<file path="src/rtl/pixel_stream_source.sv">
// Ready/valid raster source: reads a frame from a 1-cycle-latency RAM into a 2-entry skid buffer with SOF/EOL tags.
// Optional: define PIXEL_SRC_REPEAT_EN to add repeat_mode (back-to-back frames without a gap).
module pixel_stream_source #(
   parameter int DATA_WIDTH = 2,
   parameter int ADDR_WIDTH = 8,
   parameter int DIM_WIDTH  = 8
) (
   input  logic                  clock,
   input  logic                  reset,
   input  logic                  start,
   input  logic [DIM_WIDTH-1:0]  cfg_width,
   input  logic [DIM_WIDTH-1:0]  cfg_height,
`ifdef PIXEL_SRC_REPEAT_EN
   input  logic                  repeat_mode,
`endif
   output logic                  busy,
   output logic                  done,
   output logic                  mem_rd_en,
   output logic [ADDR_WIDTH-1:0] mem_rd_addr,
   input  logic [DATA_WIDTH-1:0] mem_rd_data,
   output logic [DATA_WIDTH-1:0] data_out,
   output logic                  i_r_ready,
   input  logic                  u_r_ready,
   output logic                  sof,
   output logic                  eol
);

   typedef enum logic [1:0] {IDLE, RUN, DRAIN} state_t;

   typedef struct packed {
      logic                  last;
      logic                  eol;
      logic                  sof;
      logic [DATA_WIDTH-1:0] data;
   } entry_t;

   state_t                r_state;
   logic [DIM_WIDTH-1:0]  r_w, r_h, r_row, r_col;
   logic [ADDR_WIDTH-1:0] r_addr;
   entry_t                r_b0, r_b1;
   logic [1:0]            r_occ;
   logic                  r_inflight, r_if_sof, r_if_eol, r_if_last;
   logic                  r_busy, r_done;

   logic                  w_pop, w_rd_en, w_last_rd, w_repeat, w_col_end;
   logic [2:0]            w_level;
   entry_t                w_new;

`ifdef PIXEL_SRC_REPEAT_EN
   assign w_repeat = repeat_mode;
`else
   assign w_repeat = 1'b0;
`endif

   // Issue a read only if the buffer can still hold it after this edge's pop.
   always_comb begin
      w_pop     = (r_occ != 2'd0) && u_r_ready;
      w_level   = {1'b0, r_occ} + {2'b00, r_inflight} - {2'b00, w_pop};
      w_rd_en   = (r_state == RUN) && (w_level < 3'd2);
      w_col_end = (r_col == r_w - DIM_WIDTH'(1));
      w_last_rd = (r_row == r_h - DIM_WIDTH'(1)) && w_col_end;
      w_new     = {r_if_last, r_if_eol, r_if_sof, mem_rd_data};
   end

   always_comb begin
      busy        = r_busy;
      done        = r_done;
      mem_rd_en   = w_rd_en;
      mem_rd_addr = r_addr;
      i_r_ready   = (r_occ != 2'd0);
      data_out    = i_r_ready ? r_b0.data : '0;
      sof         = i_r_ready & r_b0.sof;
      eol         = i_r_ready & r_b0.eol;
   end

   always_ff @(posedge clock) begin
      if (reset) begin
         r_state    <= IDLE;
         r_busy     <= 1'b0;
         r_done     <= 1'b0;
         r_occ      <= 2'd0;
         r_inflight <= 1'b0;
         r_if_sof   <= 1'b0;
         r_if_eol   <= 1'b0;
         r_if_last  <= 1'b0;
         r_addr     <= '0;
         r_row      <= '0;
         r_col      <= '0;
         r_w        <= '0;
         r_h        <= '0;
         r_b0       <= '0;
         r_b1       <= '0;
      end else begin
         r_done     <= w_pop && r_b0.last;
         r_inflight <= w_rd_en;

         unique case ({r_inflight, w_pop})
            2'b10: begin
               if (r_occ == 2'd0) r_b0 <= w_new;
               else               r_b1 <= w_new;
               r_occ <= r_occ + 2'd1;
            end
            2'b01: begin
               r_b0  <= r_b1;
               r_occ <= r_occ - 2'd1;
            end
            2'b11: begin
               if (r_occ == 2'd1) r_b0 <= w_new;
               else begin
                  r_b0 <= r_b1;
                  r_b1 <= w_new;
               end
            end
            default: ;
         endcase

         if (w_rd_en) begin
            r_if_sof  <= (r_row == '0) && (r_col == '0);
            r_if_eol  <= w_col_end;
            r_if_last <= w_last_rd;
         end

         case (r_state)
            IDLE: begin
               if (start) begin
                  if ((cfg_width != '0) && (cfg_height != '0)) begin
                     r_w     <= cfg_width;
                     r_h     <= cfg_height;
                     r_addr  <= '0;
                     r_row   <= '0;
                     r_col   <= '0;
                     r_busy  <= 1'b1;
                     r_state <= RUN;
                  end else begin
                     r_done <= 1'b1;
                  end
               end
            end
            RUN: begin
               if (w_rd_en) begin
                  if (w_last_rd) begin
                     r_row  <= '0;
                     r_col  <= '0;
                     r_addr <= w_repeat ? '0 : r_addr + ADDR_WIDTH'(1);
                     if (!w_repeat) r_state <= DRAIN;
                  end else begin
                     r_addr <= r_addr + ADDR_WIDTH'(1);
                     if (w_col_end) begin
                        r_col <= '0;
                        r_row <= r_row + DIM_WIDTH'(1);
                     end else begin
                        r_col <= r_col + DIM_WIDTH'(1);
                     end
                  end
               end
            end
            DRAIN: begin
               if (w_pop && r_b0.last) begin
                  r_busy  <= 1'b0;
                  r_state <= IDLE;
               end
            end
            default: r_state <= IDLE;
         endcase
      end
   end

endmodule

</file>
<file path="config.mk">
export PLATFORM = asap7
export DESIGN_NAME = pixel_stream_source
export DESIGN_NICKNAME = d
export VERILOG_FILES = /design/src/rtl/pixel_stream_source.sv
export SDC_FILE = /design/constraint.sdc
export NUM_CORES = 1
export LEC_CHECK = 0
export BUFFER_PORTS_ARGS = -buffer_cell BUFx2_ASAP7_75t_R
export CORE_MARGIN = 2
export CORE_UTILIZATION = 57
export CORNER = WC
export DETAILED_ROUTE_END_ITERATION = 8
export PLACE_DENSITY = 0.79
export SETUP_SLACK_MARGIN = 40.0
export SLEW_MARGIN = 20
export SYNTH_ARGS = -nofsm -noshare
export SYNTH_HDL_FRONTEND = slang
export SYNTH_SLANG_ARGS = --single-unit
</file>
<file path="constraint.sdc">
# times in ps, capacitances in fF
create_clock -name clock -period 1195 [get_ports clock]
set_clock_uncertainty 20 [all_clocks]
set_input_delay 179.25 -clock clock [delete_from_list [all_inputs] [get_ports clock]]
set_output_delay 179.25 -clock clock [all_outputs]
set_load 1 [all_outputs]
</file>
<file path="asap7_excerpts/config.mk">
# Some lines of asap7/config.mk
# A value set with ?= is a default, which the design's own settings replace.
export DONT_USE_CELLS          = *x1p*_ASAP7* *xp*_ASAP7*
export DONT_USE_CELLS          += SDF* ICG*
export IO_PLACER_H             ?= M4
export IO_PLACER_V             ?= M5
export MIN_ROUTING_LAYER       ?= M2
export MIN_CLK_ROUTING_LAYER   ?= M4
export MAX_ROUTING_LAYER       ?= M7
</file>
<file path="asap7_excerpts/tech.lef">
# Some lines of asap7/lef/asap7_tech_1x_201209.lef
LAYER M1
  TYPE ROUTING ;
  DIRECTION VERTICAL ;
  PITCH 0.036 ;
  WIDTH 0.018 ;
END M1
LAYER M2
  TYPE ROUTING ;
  DIRECTION HORIZONTAL ;
  WIDTH 0.018 ;
  PITCH 0.045 0.036 ;
END M2
LAYER M3
  TYPE ROUTING ;
  DIRECTION VERTICAL ;
  PITCH 0.036 ;
  WIDTH 0.018 ;
END M3
LAYER M4
  TYPE ROUTING ;
  DIRECTION HORIZONTAL ;
  PITCH 0.048 ;
  WIDTH 0.024 ;
END M4
LAYER M5
  TYPE ROUTING ;
  DIRECTION VERTICAL ;
  PITCH 0.048 ;
  WIDTH 0.024 ;
END M5
LAYER M6
  TYPE ROUTING ;
  DIRECTION HORIZONTAL ;
  PITCH 0.064 ;
  WIDTH 0.032 ;
END M6
LAYER M7
  TYPE ROUTING ;
  DIRECTION VERTICAL ;
  PITCH 0.064 ;
  WIDTH 0.032 ;
  TYPE ROUTING ;
  DIRECTION VERTICAL ;
END M7
# Some lines of asap7/lef/asap7sc7p5t_28_R_1x_220121a.lef
SITE asap7sc7p5t
  CLASS CORE ;
  SIZE 0.054 BY 0.270 ;
END asap7sc7p5t
</file>
<file path="asap7_excerpts/setRC.tcl">
# Some lines of asap7/setRC.tcl
# kohm/um and fF/um, for estimates until the routed wires are extracted.
set_layer_rc -layer M2 -resistance 4.62311E-02 -capacitance 1.84542E-01
set_layer_rc -layer M3 -resistance 3.63251E-02 -capacitance 1.53955E-01
set_layer_rc -layer M4 -resistance 2.03083E-02 -capacitance 1.89434E-01
set_layer_rc -layer M5 -resistance 1.93005E-02 -capacitance 1.71593E-01
set_layer_rc -layer M6 -resistance 1.18619E-02 -capacitance 1.76146E-01
set_layer_rc -layer M7 -resistance 1.25311E-02 -capacitance 1.47030E-01
set_wire_rc -signal -resistance 3.23151E-02 -capacitance 1.73323E-01
set_wire_rc -clock -resistance 5.13971E-02 -capacitance 1.44549E-01
</file>
<file path="asap7_excerpts/cells.lib">
/* Parts of the Liberty data used for synthesis and timing (excerpt, values as in the source). It
   holds, for a selection of cell families, the type with the most total area after synthesis of the
   first run. It also covers part of the worst setup path after synthesis of the first run. Some of
   that path's arcs have their delay table, with only the index points near the path's slews and
   loads. Where several tables fit an arc's edges, the slowest sets its delay; tables that set no
   delay on this path are left out. The other tables are samples, cut to their first index points.
   All files have the units and conditions of the first. Everything else is left out. */
/* asap7/lib/NLDM/asap7sc7p5t_AO_RVT_SS_nldm_211120.lib.gz */
library (asap7sc7p5t_AO_RVT_SS_nldm_211120) {
  delay_model : table_lookup;
  capacitive_load_unit (1,ff);
  leakage_power_unit : "1pW";
  time_unit : "1ps";
  voltage_unit : "1V";
  input_threshold_pct_fall : 50;
  input_threshold_pct_rise : 50;
  nom_temperature : 100;
  nom_voltage : 0.63;
  output_threshold_pct_fall : 50;
  output_threshold_pct_rise : 50;
  slew_lower_threshold_pct_fall : 10;
  slew_lower_threshold_pct_rise : 10;
  slew_upper_threshold_pct_fall : 90;
  slew_upper_threshold_pct_rise : 90;
  operating_conditions (PVT_0P63V_100C) {
    process : 1;
    temperature : 100;
    voltage : 0.63;
  }
  lu_table_template (delay_template_7x7_x1) {
    variable_1 : input_net_transition;
    variable_2 : total_output_net_capacitance;
  }
  cell (AO21x1_ASAP7_75t_R) {
    area : 0.08748;
    pin (Y) {
      direction : output;
      function : "(A1 * A2) + (B)";
      timing () {
        related_pin : "B";
        timing_sense : positive_unate;
        timing_type : combinational;
        when : "(!A1 * A2)";
        cell_rise (delay_template_7x7_x1) {
          index_1 ("10, 20");
          index_2 ("2.88, 5.76, 11.52");
          values ( \
            "35.837, 54.3619, 91.2158", \
            "39.3891, 57.9067, 94.7838" \
          );
        }
      }
    }
    pin (A1) {
      direction : input;
      capacitance : 0.514506;
    }
    pin (A2) {
      direction : input;
      capacitance : 0.528252;
    }
    pin (B) {
      direction : input;
      capacitance : 0.529141;
    }
  }
  cell (AO21x2_ASAP7_75t_R) {
    area : 0.10206;
    pin (Y) {
      direction : output;
      function : "(A1 * A2) + (B)";
      timing () {
        related_pin : "B";
        timing_sense : positive_unate;
        timing_type : combinational;
        when : "(!A1 * A2)";
        cell_fall (delay_template_7x7_x1) {
          index_1 ("20, 40");
          index_2 ("2.88, 5.76");
          values ( \
            "47.4237, 56.1538", \
            "52.3515, 61.021" \
          );
        }
      }
    }
    pin (A1) {
      direction : input;
      capacitance : 0.514953;
    }
    pin (A2) {
      direction : input;
      capacitance : 0.529686;
    }
    pin (B) {
      direction : input;
      capacitance : 0.530288;
    }
  }
  cell (AOI21x1_ASAP7_75t_R) {
    area : 0.11664;
    pin (Y) {
      direction : output;
      function : "(!A1 * !B) + (!A2 * !B)";
      timing () {
        related_pin : "A2";
        timing_sense : negative_unate;
        timing_type : combinational;
        cell_rise (delay_template_7x7_x1) {
          index_1 ("20, 40");
          index_2 ("0.36, 0.72");
          values ( \
            "16.424, 18.8221", \
            "19.9613, 22.8421" \
          );
        }
      }
    }
    pin (A1) {
      direction : input;
      capacitance : 1.02945;
    }
    pin (A2) {
      direction : input;
      capacitance : 0.885352;
    }
    pin (B) {
      direction : input;
      capacitance : 1.06635;
    }
  }
  cell (AOI22x1_ASAP7_75t_R) {
    area : 0.1458;
    pin (Y) {
      direction : output;
      function : "(!A1 * !B1) + (!A1 * !B2) + (!A2 * !B1) + (!A2 * !B2)";
      timing () {
        related_pin : "B2";
        timing_sense : negative_unate;
        timing_type : combinational;
        when : "(!A1 * !A2 * B1)";
        cell_fall (delay_template_7x7_x1) {
          index_1 ("20, 40, 80");
          index_2 ("1.44, 2.88");
          values ( \
            "21.0837, 27.4474", \
            "27.5581, 34.5054", \
            "36.734, 46.0093" \
          );
        }
      }
    }
    pin (A1) {
      direction : input;
      capacitance : 0.987656;
    }
    pin (A2) {
      direction : input;
      capacitance : 1.12209;
    }
    pin (B1) {
      direction : input;
      capacitance : 0.901128;
    }
    pin (B2) {
      direction : input;
      capacitance : 1.03835;
    }
  }
}
/* asap7/lib/NLDM/asap7sc7p5t_INVBUF_RVT_SS_nldm_220122.lib.gz */
library (asap7sc7p5t_INVBUF_RVT_SS_nldm_211120) {
  lu_table_template (delay_template_7x7_x1) {
    variable_1 : input_net_transition;
    variable_2 : total_output_net_capacitance;
  }
  cell (BUFx4f_ASAP7_75t_R) {
    area : 0.11664;
    pin (Y) {
      direction : output;
      function : "A";
      timing () {
        related_pin : "A";
        timing_sense : positive_unate;
        timing_type : combinational;
        cell_fall (delay_template_7x7_x1) {
          index_1 ("20, 40");
          index_2 ("2.88, 5.76, 11.52");
          values ( \
            "31.4615, 36.0107, 43.8242", \
            "38.3985, 42.9951, 50.8029" \
          );
        }
      }
    }
    pin (A) {
      direction : input;
      capacitance : 0.948612;
    }
  }
}
/* asap7/lib/NLDM/asap7sc7p5t_OA_RVT_SS_nldm_211120.lib.gz */
library (asap7sc7p5t_OA_RVT_SS_nldm_211120) {
  lu_table_template (delay_template_7x7_x1) {
    variable_1 : input_net_transition;
    variable_2 : total_output_net_capacitance;
  }
  cell (OA211x2_ASAP7_75t_R) {
    area : 0.11664;
    leakage_power () {
      value : 2244.72;
    }
    pin (Y) {
      direction : output;
      function : "(A1 * B * C) + (A2 * B * C)";
    }
    pin (A1) {
      direction : input;
      capacitance : 0.452518;
    }
    pin (A2) {
      direction : input;
      capacitance : 0.481403;
    }
    pin (B) {
      direction : input;
      capacitance : 0.364942;
    }
    pin (C) {
      direction : input;
      capacitance : 0.375156;
    }
  }
  cell (OA21x2_ASAP7_75t_R) {
    area : 0.10206;
    pin (Y) {
      direction : output;
      function : "(A1 * B) + (A2 * B)";
      timing () {
        related_pin : "A2";
        timing_sense : positive_unate;
        timing_type : combinational;
        cell_rise (delay_template_7x7_x1) {
          index_1 ("5, 10");
          index_2 ("1.44, 2.88");
          values ( \
            "29.5848, 35.3592", \
            "31.1378, 36.9426" \
          );
        }
      }
    }
    pin (A1) {
      direction : input;
      capacitance : 0.513005;
    }
    pin (A2) {
      direction : input;
      capacitance : 0.542924;
    }
    pin (B) {
      direction : input;
      capacitance : 0.531608;
    }
  }
}
/* asap7/lib/NLDM/asap7sc7p5t_SEQ_RVT_SS_nldm_220123.lib */
library (asap7sc7p5t_SEQ_RVT_SS_nldm_220123) {
  power_lut_template (passive_power_template_7x1) {
    variable_1 : input_transition_time;
  }
  cell (DFFHQNx1_ASAP7_75t_R) {
    area : 0.2916;
    leakage_power () {
      value : 3148.24;
    }
    pin (QN) {
      direction : output;
      function : "IQN";
    }
    pin (CLK) {
      direction : input;
      capacitance : 0.446638;
      internal_power () {
        when : "(!D * !QN)";
        fall_power (passive_power_template_7x1) {
          index_1 ("5, 10");
          values ( \
            "0.451302, 0.449199" \
          );
        }
      }
    }
    pin (D) {
      direction : input;
      capacitance : 0.524726;
    }
    ff (IQN,IQNN) {
      clocked_on : "CLK";
      next_state : "!D";
    }
  }
}
/* asap7/lib/NLDM/asap7sc7p5t_SIMPLE_RVT_SS_nldm_211120.lib.gz */
library (asap7sc7p5t_SIMPLE_RVT_SS_nldm_211120) {
  lu_table_template (delay_template_7x7_x1) {
    variable_1 : input_net_transition;
    variable_2 : total_output_net_capacitance;
  }
  cell (NAND2x1_ASAP7_75t_R) {
    area : 0.08748;
    leakage_power () {
      value : 1019.9;
    }
    pin (Y) {
      direction : output;
      function : "(!A) + (!B)";
    }
    pin (A) {
      direction : input;
      capacitance : 0.924899;
    }
    pin (B) {
      direction : input;
      capacitance : 0.924444;
    }
  }
  cell (OR3x1_ASAP7_75t_R) {
    area : 0.08748;
    pin (Y) {
      direction : output;
      function : "(A) + (B) + (C)";
      timing () {
        related_pin : "C";
        timing_sense : positive_unate;
        timing_type : combinational;
        cell_fall (delay_template_7x7_x1) {
          index_1 ("40, 80");
          index_2 ("0.72, 1.44");
          values ( \
            "49.9615, 55.4759", \
            "55.8616, 61.5917" \
          );
        }
      }
    }
    pin (A) {
      direction : input;
      capacitance : 0.549179;
    }
    pin (B) {
      direction : input;
      capacitance : 0.510903;
    }
    pin (C) {
      direction : input;
      capacitance : 0.511424;
    }
  }
}
</file>
The excerpt's cells in the synthesized netlist of the first run
- cells by type (cell ; number ; area (um^2)):
    DFFHQNx1 ; 60 ; 17.496
    NAND2x1 ; 45 ; 3.937
    OA211x2 ; 32 ; 3.732
    OR3x1 ; 22 ; 1.925
    AOI21x1 ; 16 ; 1.866
    AO21x1 ; 18 ; 1.575
    OA21x2 ; 14 ; 1.429
    BUFx4f ; 3 ; 0.350
    AOI22x1 ; 2 ; 0.292
    AO21x2 ; 1 ; 0.102
    other types (28) ; 200 ; 18.779
    total ; 413 ; 51.482

Slew, load and delay along the worst setup path after synthesis of the first run
Ideal clock, no wire load.
- kind: input port to flip-flop
- arrival at the input port: 179.2 ps
- arcs (cell ; arc ; edges ; input slew (ps) ; fanout ; output load (fF) ; arc delay (ps) ; arrival at the output (ps)):
    OA21x2 ; A2 -> Y ; rise -> rise ; 0.0 ; 2 ; 1.01 ; 26.3 ; 205.6
    AO21x1 ; B -> Y ; rise -> rise ; 18.0 ; 6 ; 4.43 ; 48.7 ; 254.2
    AOI22x1 ; B2 -> Y ; rise -> fall ; 68.8 ; 3 ; 2.07 ; 37.9 ; 292.2
    OR3x1 ; C -> Y ; fall -> fall ; 44.3 ; 1 ; 0.95 ; 52.3 ; 344.5
    BUFx4f ; A -> Y ; fall -> fall ; 21.4 ; 10 ; 6.36 ; 37.3 ; 381.8
    AO21x2 ; B -> Y ; fall -> fall ; 23.1 ; 6 ; 3.53 ; 50.2 ; 432.0
    BUFx6f ; A -> Y ; fall -> fall ; 28.6 ; 10 ; 7.02 ; 36.4 ; 468.3
    OR4x1 ; D -> Y ; fall -> fall ; 19.3 ; 1 ; 0.88 ; 61.0 ; 529.4
    AOI21x1 ; A2 -> Y ; fall -> rise ; 25.0 ; 1 ; 0.52 ; 18.5 ; 547.8
- data arrival time: 547.8 ps
- data required time: 1145.1 ps
- setup slack: 597.3 ps

==> flow_summary.ini, run 1 <==
[cts]
clock-sinks = 60
clk_latency_ps = 94
h-tree-depth = 3
clk_pin_slew_ps = 47
ctsHoldBuffers = 0
ctsLongestPathBuffers = 2
cts_setup_buffers = 0
cts_resized = 0
cts_buffers = 9
root_buffer = BUFx2
cts_tree = done

[synth]
synth_most_common_cell = DFFHQNx1
yosysTopAreaCellShare = 0.340
ys_seq_elements = 60
postSynth.asyncResetShare = 0
ys.flop_type = DFFHQNx1
synthCells = 413
yosysWarnings = 1
ys_seq_area_frac = 0.340
avgSynthCellArea_um2 = 0.125
synth_cell_types = 38
synth.cell_area_um2 = 51.5
yosysTopAreaCell = DFFHQNx1
synth_fp_nets = 435
synth.top_cells.by_area = DFFHQNx1, NAND2x1, OA211x2
synth_common_cells = DFFHQNx1, NAND2x1, BUFx2

[setup_path]
critPathMostFrequentCell = INVx1
rr_startpoint = r_state[0]
max_stage_delay_ps = 108
worstPathCellList = INVx1 -> AND2x2 -> NAND2x1 -> INVx1 -> BUFx2
arrival_ps = 506
crit_slowest_cell = DFFHQNx1
path_buf_inv = 3
cp-end-kind = output port
worstPathRequired_ps = 996
crit_path_start = r_state[0]
cp-start-kind = flop
crit_path_max_fanout = 15
r2r_slack_ps = 558
crit_type = reg2out
cp_top_family = simple AND/OR/NAND/NOR gates

[timing]
finalWorstSetupSlack_ps = 490
rsz0062_at_grt = false
period_minus_slack_ps = 705
relSlewSlack = 0.303
min_period_over_period = 0.590
max_freq_mhz = 1420
finalSetupViolCount = 0
max_slew.worst_pin.slew_ps = 223
final_hold_viol_count = 0
tns_ps = 0
drv_slew = 0

[status]
status = finished, final reports clean

[drt]
drt_wl_total_um = 854
avgViaCountPerCell = 7.19
drc = 0
wl_m4_um = 84
wl_m2_um = 348
wl_m3_um = 397
vias = 3545
drtIter0Drc = 85
route.antenna.remaining_nets = 0
wl_per_cell_um = 1.73
firstDrtPassIters = 4

[die]
die-width_um = 13.5
initial_core_util = 0.593
core-area_um2 = 86.8
dieArea_um2 = 182
die_h_um = 13.5
std_cell_rows = 34
io_pins = 38

[place]
dp_hpwl_um = 630
portBuffers = 37
gp_congestion = 0.537
place_ws_ps = 510

[finish]
fillers = 470
antennaDiodeCount = 0
syn_to_final_growth_pct = 5.81
drive_above_1_share = 0.348
post-route-util = 0.628
final_nets = 442

[flow_run]
cap_violations = 0

[global_routing]
grt_pass1_wl_mm = 1.43
overflow = 0
grt_usage = 0.0582
busiest_layer = M2
use_m2 = 0.131
grt_max_degree = 39
grtUsagem4 = 0.0258
gr-usage-m3 = 0.108
grt_pass1_vias = 3248

[hold_path]
min_path_type = reg2reg
min_from = busy

[pwr]
p_leak_nw = 663
power.total_mw = 0.115
vdd_drop_max_uv = 695
powerDensity_mw_per_mm2 = 2110
==> placed cells by master (no fill, tap or decap), drive strengths merged, types with 4 or more instances in the layout <==
master and count:
NAND2 45, BUF 53, OR2 8, OA211 32, AO221 4, XOR2 10, AND5 5, OA21 14
AND4 4, NOR2 15, OR5 5, AOI21 16, DFFHQN 60, OAI21 13, AO21 19, XNOR2 10
AND2 15, OR4 13, OR3 22, AND3 14, INV 38
==> logic make-up after synthesis <==
kind of cell / share of synthesized area
buffers and inverters: 0.0966
flip-flops: 0.340
AND/OR/NAND/NOR: 0.266
AO/OA/AOI/OAI: 0.235
XOR/XNOR: 0.0629
==> cell type report <==
cell class	count	area (um2)	area share
clock buffers	14	1.41	0.0260
inverters	36	1.57	0.0289
multi-input cells	274	29.0	0.533
clock inverters	2	0.146	0.00268
repair buffers	39	2.84	0.0522
flip-flops and latches	60	17.5	0.321
well taps	68	1.98	0.0364
==> path summary, 6_finish.rpt <==
check / endpoint / cells past startpoint
worst min-delay path: busy / 1
worst max-delay path: mem_rd_en / 5
worst min register to register: busy / 1
worst max register to register: r_row[7] / 7
==> state kept, by name (all words and copies together) (netlist names) <==
name,flops
mem_rd_addr,8
r_col,8
r_h,8
r_row,8
r_w,8
r_b0,5
r_b1,5
r_occ,2
r_state,2
busy,1
done,1
r_if_eol,1
r_if_last,1
r_if_sof,1
r_inflight,1
==> per-stage QoR <==
step	hold WS, ps	area, um2	cells
after global routing	72.1	54.5	493
after floorplan	60.9	51.5	413
after detailed placement	66.2	52.9	477
after global placement	64.7	52.9	477
final	65.8	54.5	493
after CTS	66.0	54.5	493
==> layer usage <==
| metal | share of wire | vias up |
|---|---|---|
| M2 | 0.41 | 1923 |
| M4 | 0.098 | 29 |
| M6 | 0 | 0 |
| M1 | - | 1432 |
| M5 | 0.027 | 0 |
| M7 | 0 | - |
| M3 | 0.46 | 161 |
==> where the power goes <==
part | switching (mW) | total (mW) | internal, mW | leakage (nW)
sequential | 0.00365 | 0.0546 | 0.0508 | 158
combinational | 0.0134 | 0.0280 | 0.0141 | 480
clock | 0.0170 | 0.0325 | 0.0155 | 24.8
==> worst reg2reg max path, delay by kind of cell (launching register included) <==
kind	cells	stage delay [ps]
simple gates	3	278
compound gates	3	148
flops	1	109
buf+inv	1	58
Note: power is estimated with default switching activity, not from simulation.
==> run 2, diff against run 1 <==
Settings changed: ABC_AREA set to 1, CORE_UTILIZATION 57 to 54, PLACE_DENSITY 0.79 to 0.78.
Clock period 1195 ps to 570 ps, I/O delays scaled along.
==> run 2 against run 1 <==
  * Global-route usage is essentially flat
  * Clock-buffer cell count shrank 2
  * Critical path type is now reg2reg
  * Largest power group unchanged
  * Cell count grew 18%
  * Synthesized cell count grew 13%
  * Wire length grew 7.6%
  * Flip-flop and latch count is the same
  * Non-clock buffer count grew 22
  * Combinational power grew to 2.9 times the previous value
  * Via count grew 3.4%
  * Utilization shrank 0.95 points
  * Clock power grew to 2.8 times the previous value
==> flow_summary.ini, run 2 <==
[status]
status = finished, final reports clean

[place]
portBuffers = 37
gp_congestion = 0.543
place_ws_ps = 41.3
placed_cells = 550
dp_hpwl_um = 697

[global_routing]
grt_usage = 0.0578
grt_pass1_vias = 3410
overflow = 0
grt_max_degree = 35
grt_pass1_wl_mm = 1.55

[synth]
ys_seq_elements = 60
synth_fp_nets = 489
postSynth.asyncResetShare = 0
avgSynthCellArea_um2 = 0.120
yosysWarnings = 1
synth.top_cells.by_area = DFFHQNx1, NAND2x1, NOR2x1
synth_most_common_cell = NAND2x1
synthSimpleGateAreaFrac = 0.316
synth_comb_area_leader = simple AND/OR/NAND/NOR gates
synth_common_cells = NAND2x1, DFFHQNx1, NOR2x1
yosysTopAreaCell = DFFHQNx1
yosysTopAreaCellShare = 0.313
synth_xor_area_frac = 0.0691
synth.cell_area_um2 = 55.9
ys_seq_area_frac = 0.313
synth_fa_ha_area_frac = 0
synth_compound_area_frac = 0.210
synth_cell_types = 31
synthCells = 467
ys.flop_type = DFFHQNx1

[pwr]
p_sw_mw = 0.0907
p_leak_nw = 736
p_comb_frac = 0.286
vdd_drop_max_uv = 2710
sw_frac_of_total = 0.317
pwr-share-clk = 0.315
power.total_mw = 0.286
powerDensity_mw_per_mm2 = 4590
pwr-share-seq = 0.399
p_int_mw = 0.195

[drt]
drc = 0
vias = 3667
route.antenna.remaining_nets = 0
firstDrtPassIters = 3
wl_per_cell_um = 1.58
drtIter0Drc = 60
avgViaCountPerCell = 6.31
wl_m2_um = 380
wl_m4_um = 81
drt_wl_total_um = 919
wl_m3_um = 439

[cts]
h-tree-depth = 3
cts_tree = done
clock-sinks = 60
clk_latency_ps = 97
cts_buffers = 9
clk_pin_slew_ps = 55
root_buffer = BUFx2
ctsLongestPathBuffers = 2

[setup_path]
cp-end-kind = flop
crit_path_max_fanout = 8
critPathMostFrequentCell = NAND2x1
crit_type = reg2reg
worstPathRequired_ps = 624
arrival_ps = 570
max_stage_delay_ps = 110
crit_slowest_cell = DFFHQNx1
crit_path_start = r_w[1]
worstPathCellList = BUFx3 -> XNOR2x2 -> NAND2x1 -> NAND2x1 -> NOR2x1 -> NAND2x1 -> NOR2x1 -> NAND2x1 -> OAI21x1 -> NAND2x2 -> BUFx6f -> OAI21x1 -> NOR2x1
cp-start-kind = flop
rr_startpoint = r_w[1]

[finish]
final_nets = 524
final-seq-area_um2 = 17.5
multi_input_area_um2 = 33.5
antennaDiodeCount = 0
final_common_cell = NAND2x1
finalNonFillerCells = 581
drive_above_1_share = 0.333
syn_to_final_growth_pct = 11.6
fillers = 554
final_cell_mix = NAND2x1, BUFx2, DFFHQNx1, NOR2x1, INVx1

[timing]
max_freq_mhz = 1940
drv_slew = 0
rsz0062_at_grt = true
hold_slack_ps = 12.4
final_hold_viol_count = 0
min_period_over_period = 0.905
tns_ps = 0
period_minus_slack_ps = 516
finalWorstSetupSlack_ps = 53.9
max_slew.worst_pin.slew_ps = 157
finalSetupViolCount = 0
relSlewSlack = 0.509

[die]
core-area_um2 = 101
std_cell_rows = 37
io_pins = 38
initial_core_util = 0.554
die-width_um = 14.2
dieArea_um2 = 201
die_h_um = 14.2

[hold_path]
min_path_type = in2reg
min_from = cfg_height[4]

[flow_run]
cap_violations = 0
run 2: cell count changes after synthesis, moves of 7 or more:
cell | before | now
NOR2x1 | 15 | 55
NAND2x1 | 45 | 67
INVx1 | 36 | 52
OR3x1 | 22 | 8
OA211x2 | 32 | 19
AOI21x1 | 16 | 26
OR4x1 | 13 | 4
XOR2x2 | 10 | 17
run 2: repair_timing:
item                                    CTS  global route
endpoints found under the setup margin   15            23
endpoints found under the hold margin     0             0
hold buffers                              0             0
setup buffers                             3            12
gates resized for setup                   3             4
pin swaps                                 0             8
run 2: through the flow:
stage | instance area [um2] | utilization
after floorplan | 55.9 | -
after global placement | 58.7 | 0.582
after detailed placement | 58.7 | 0.582
after CTS | 61.2 | 0.607
after global routing | 62.4 | 0.618
final | 62.4 | 0.618
run 2: logic make-up (layout without fill, tap and decap cells):
family / after synthesis / after routing
XOR/XNOR: 24 / 24
buffers and inverters: 91 / 131
AO/OA/AOI/OAI: 104 / 104
flip-flops: 60 / 60
AND/OR/NAND/NOR: 188 / 188
run 2: power groups by stage:
stage	Clock, mW	Sequential (mW)	Combinational (mW)
5_1_grt	0.0944	0.115	0.0865
2_1_floorplan	0	0.118	0.0702
3_3_place_gp	0	0.119	0.0754
4_1_cts	0.0912	0.114	0.0781
6_report	0.0902	0.114	0.0819
3_5_place_dp	0	0.119	0.0763
run 2: cell type report:
cell class	count	area share
clock buffer	12	0.0278
inverter	54	0.0393
clock inverter	4	0.00631
multi-input combinational	316	0.538
sequential	60	0.280
timing repair buffer	61	0.0738
tap	74	0.0346
run 2: path summary, 6_finish.rpt:
| check | to | slack, ps | depth (start not counted) |
|---|---|---|---|
| min reg2reg | mem_rd_addr[7] | 55 | 1 |
| max | r_row[6] | 54 | 13 |
| max reg2reg | r_row[6] | 54 | 13 |
| min | r_h[4] | 12 | 2 |
run 2: critical path: cells and delay by family (launching register included):
kind                      cells  cell delay (ps)
buffers and inverters         2               86
AOI/OAI and AO/OA             2               40
DFF                           1              110
xor gates and xnor gates      1               48
and+or+nand+nor               8              187
run 2: per-layer routing:
layer,track usage,vias to the layer above,share of wire
M1,-,1561,-
M2,0.133,1954,0.41
M3,0.112,130,0.48
M4,0.0203,22,0.088
M5,0.0155,0,0.020
M6,0,0,0
M7,0,-,0
==> run 3, diff against run 2 <==
Settings changed: CORE_UTILIZATION 54 to 57, PLACE_DENSITY 0.78 to 0.79, SETUP_SLACK_MARGIN 40.0 to 2.0.
Clock period 570 ps to 632 ps, I/O delays scaled along.
==> run 3 against run 2 <==
  * Hold slack better by 12 ps
  * Combinational power decreased by 17%
  * Cell count shrank 3.8%
  * Maximum frequency is 13% lower
  * Setup slack got worse by 14 ps
  * Non-clock buffer count shrank 19
  * First-iteration DRC count increased by 37%
  * Critical path depth stayed put
  * Global-route usage rose by 0.14 points
  * Die area shrank 3.8%
  * Utilization rose by 1.0 points
  * Sequential power shrank 9%
  * Critical path type unchanged
  * Highest routed layer unchanged
==> flow_summary.ini, run 3 (same netlist as run 2, synthesis figures left out) <==
[cts]
cts_buffers = 9
clk_latency_ps = 96
cts_setup_buffers = 0
ctsHoldBuffers = 0
ctsLongestPathBuffers = 2
clock-sinks = 60
cts_resized = 0
root_buffer = BUFx2
clk_pin_slew_ps = 49
cts_tree = done
h-tree-depth = 3

[setup_path]
cp-start-kind = flop
max_stage_delay_ps = 118
worstPathRequired_ps = 679
rr_startpoint = r_w[1]
cp-end-kind = flop
crit_path_max_fanout = 10
crit_type = reg2reg
worstPathCellList = NAND2x2 -> NOR2x2 -> NAND2x2 -> INVx1 -> OAI21x1 -> NAND2x1 -> NOR2x1 -> NAND2x1 -> OAI21x1 -> NAND2x2 -> INVx3 -> NAND2x1 -> AOI21x1
ff2ff_path_depth = 13
arrival_ps = 639
r2r_end = r_row[2]
crit_slowest_cell = DFFHQNx1
path_buf_inv = 2
cp_top_family = simple AND/OR/NAND/NOR gates
r2r_slack_ps = 40

[die]
io_pins = 38
std_cell_rows = 36
die_h_um = 13.9
die-width_um = 13.9
dieArea_um2 = 193
core-area_um2 = 95.5
initial_core_util = 0.585

[place]
place_ws_ps = 55.8
gp_congestion = 0.553
portBuffers = 37
dp_hpwl_um = 713
place_area_um2 = 58.3

[timing]
hold_slack_ps = 24.7
max_slew.worst_pin.slew_ps = 193
max_freq_mhz = 1690
tns_ps = 0
period_minus_slack_ps = 592
drv_slew = 0
relSlewSlack = 0.396
final_hold_viol_count = 0
finalWorstSetupSlack_ps = 40.1
rsz0062_at_grt = false
finalSetupViolCount = 0
min_period_over_period = 0.937

[finish]
drive_above_1_share = 0.294
syn_to_final_growth_pct = 7.44
final_common_cell = NAND2x1
antennaDiodeCount = 0
final_area_um2 = 60.0
final_cell_mix = NAND2x1, DFFHQNx1, NOR2x1, INVx1, BUFx2
final_nets = 505
fillers = 529

[drt]
wl_m3_um = 436
top_layer = M5
wl_m4_um = 60
firstDrtPassIters = 4
route.antenna.remaining_nets = 0
drtIter0Drc = 82
wl_per_cell_um = 1.62
drt_wl_total_um = 907
avgViaCountPerCell = 6.36
wl_m2_um = 393
drc = 0
vias = 3554

[pwr]
p_leak_nw = 693
power.total_mw = 0.240
powerDensity_mw_per_mm2 = 4000
vdd_drop_max_uv = 1500

[hold_path]
min_from = cfg_height[5]
min_path_type = in2reg
hold_path_end = r_h[5]
hold_depth = 2

[flow_run]
cap_violations = 0

[global_routing]
overflow = 0
grt_max_degree = 35
grt_pass1_vias = 3382
grt_pass1_wl_mm = 1.52
grt_usage = 0.0592

[status]
status = finished, final reports clean
run 3: final cells by class:
type	instances	area (um2)	share of cell area
multi-input combinational	316	33.2	0.554
inverter	54	2.41	0.0401
timing repair buffer	42	3.08	0.0512
tap	72	2.10	0.0350
clock inverter	2	0.146	0.00243
clock buffer	13	1.57	0.0262
sequential	60	17.5	0.291
run 3: stage by stage:
step | util | std cells
after global placement | 0.611 | 544
after floorplan | - | 467
after detailed placement | 0.611 | 544
after CTS | 0.629 | 559
final | 0.629 | 559
after global routing | 0.629 | 559
run 3: how the worst max path moves through the flow:
| stage | from | end | slack [ps] | cells after the start |
|---|---|---|---|---|
| global route | r_w[1] | r_row[2] | 14 | 13 |
| global placement | r_w[1] | r_row[1] | 66 | 13 |
| CTS | r_occ[0] | mem_rd_en | 43 | 5 |
| finish | r_w[1] | r_row[2] | 40 | 13 |
| detailed placement | r_w[1] | r_row[0] | 56 | 13 |
| floorplan | r_w[1] | r_row[0] | 93 | 13 |
run 3: routing by layer:
metal  global-route usage  vias to the layer above
M1                      -                     1522
M2                  0.130                     1906
M3                  0.117                      108
M4                 0.0250                       18
M5                 0.0160                        0
M6                      0                        0
M7                      0                        -
run 3: power breakdown:
group | switching (mW) | internal [mW] | total (mW) | leakage, nW
clock | 0.0324 | 0.0361 | 0.0686 | 29.9
combinational | 0.0369 | 0.0306 | 0.0680 | 504
sequential | 0.00638 | 0.0970 | 0.104 | 159
total | 0.0757 | 0.164 | 0.240 | 693
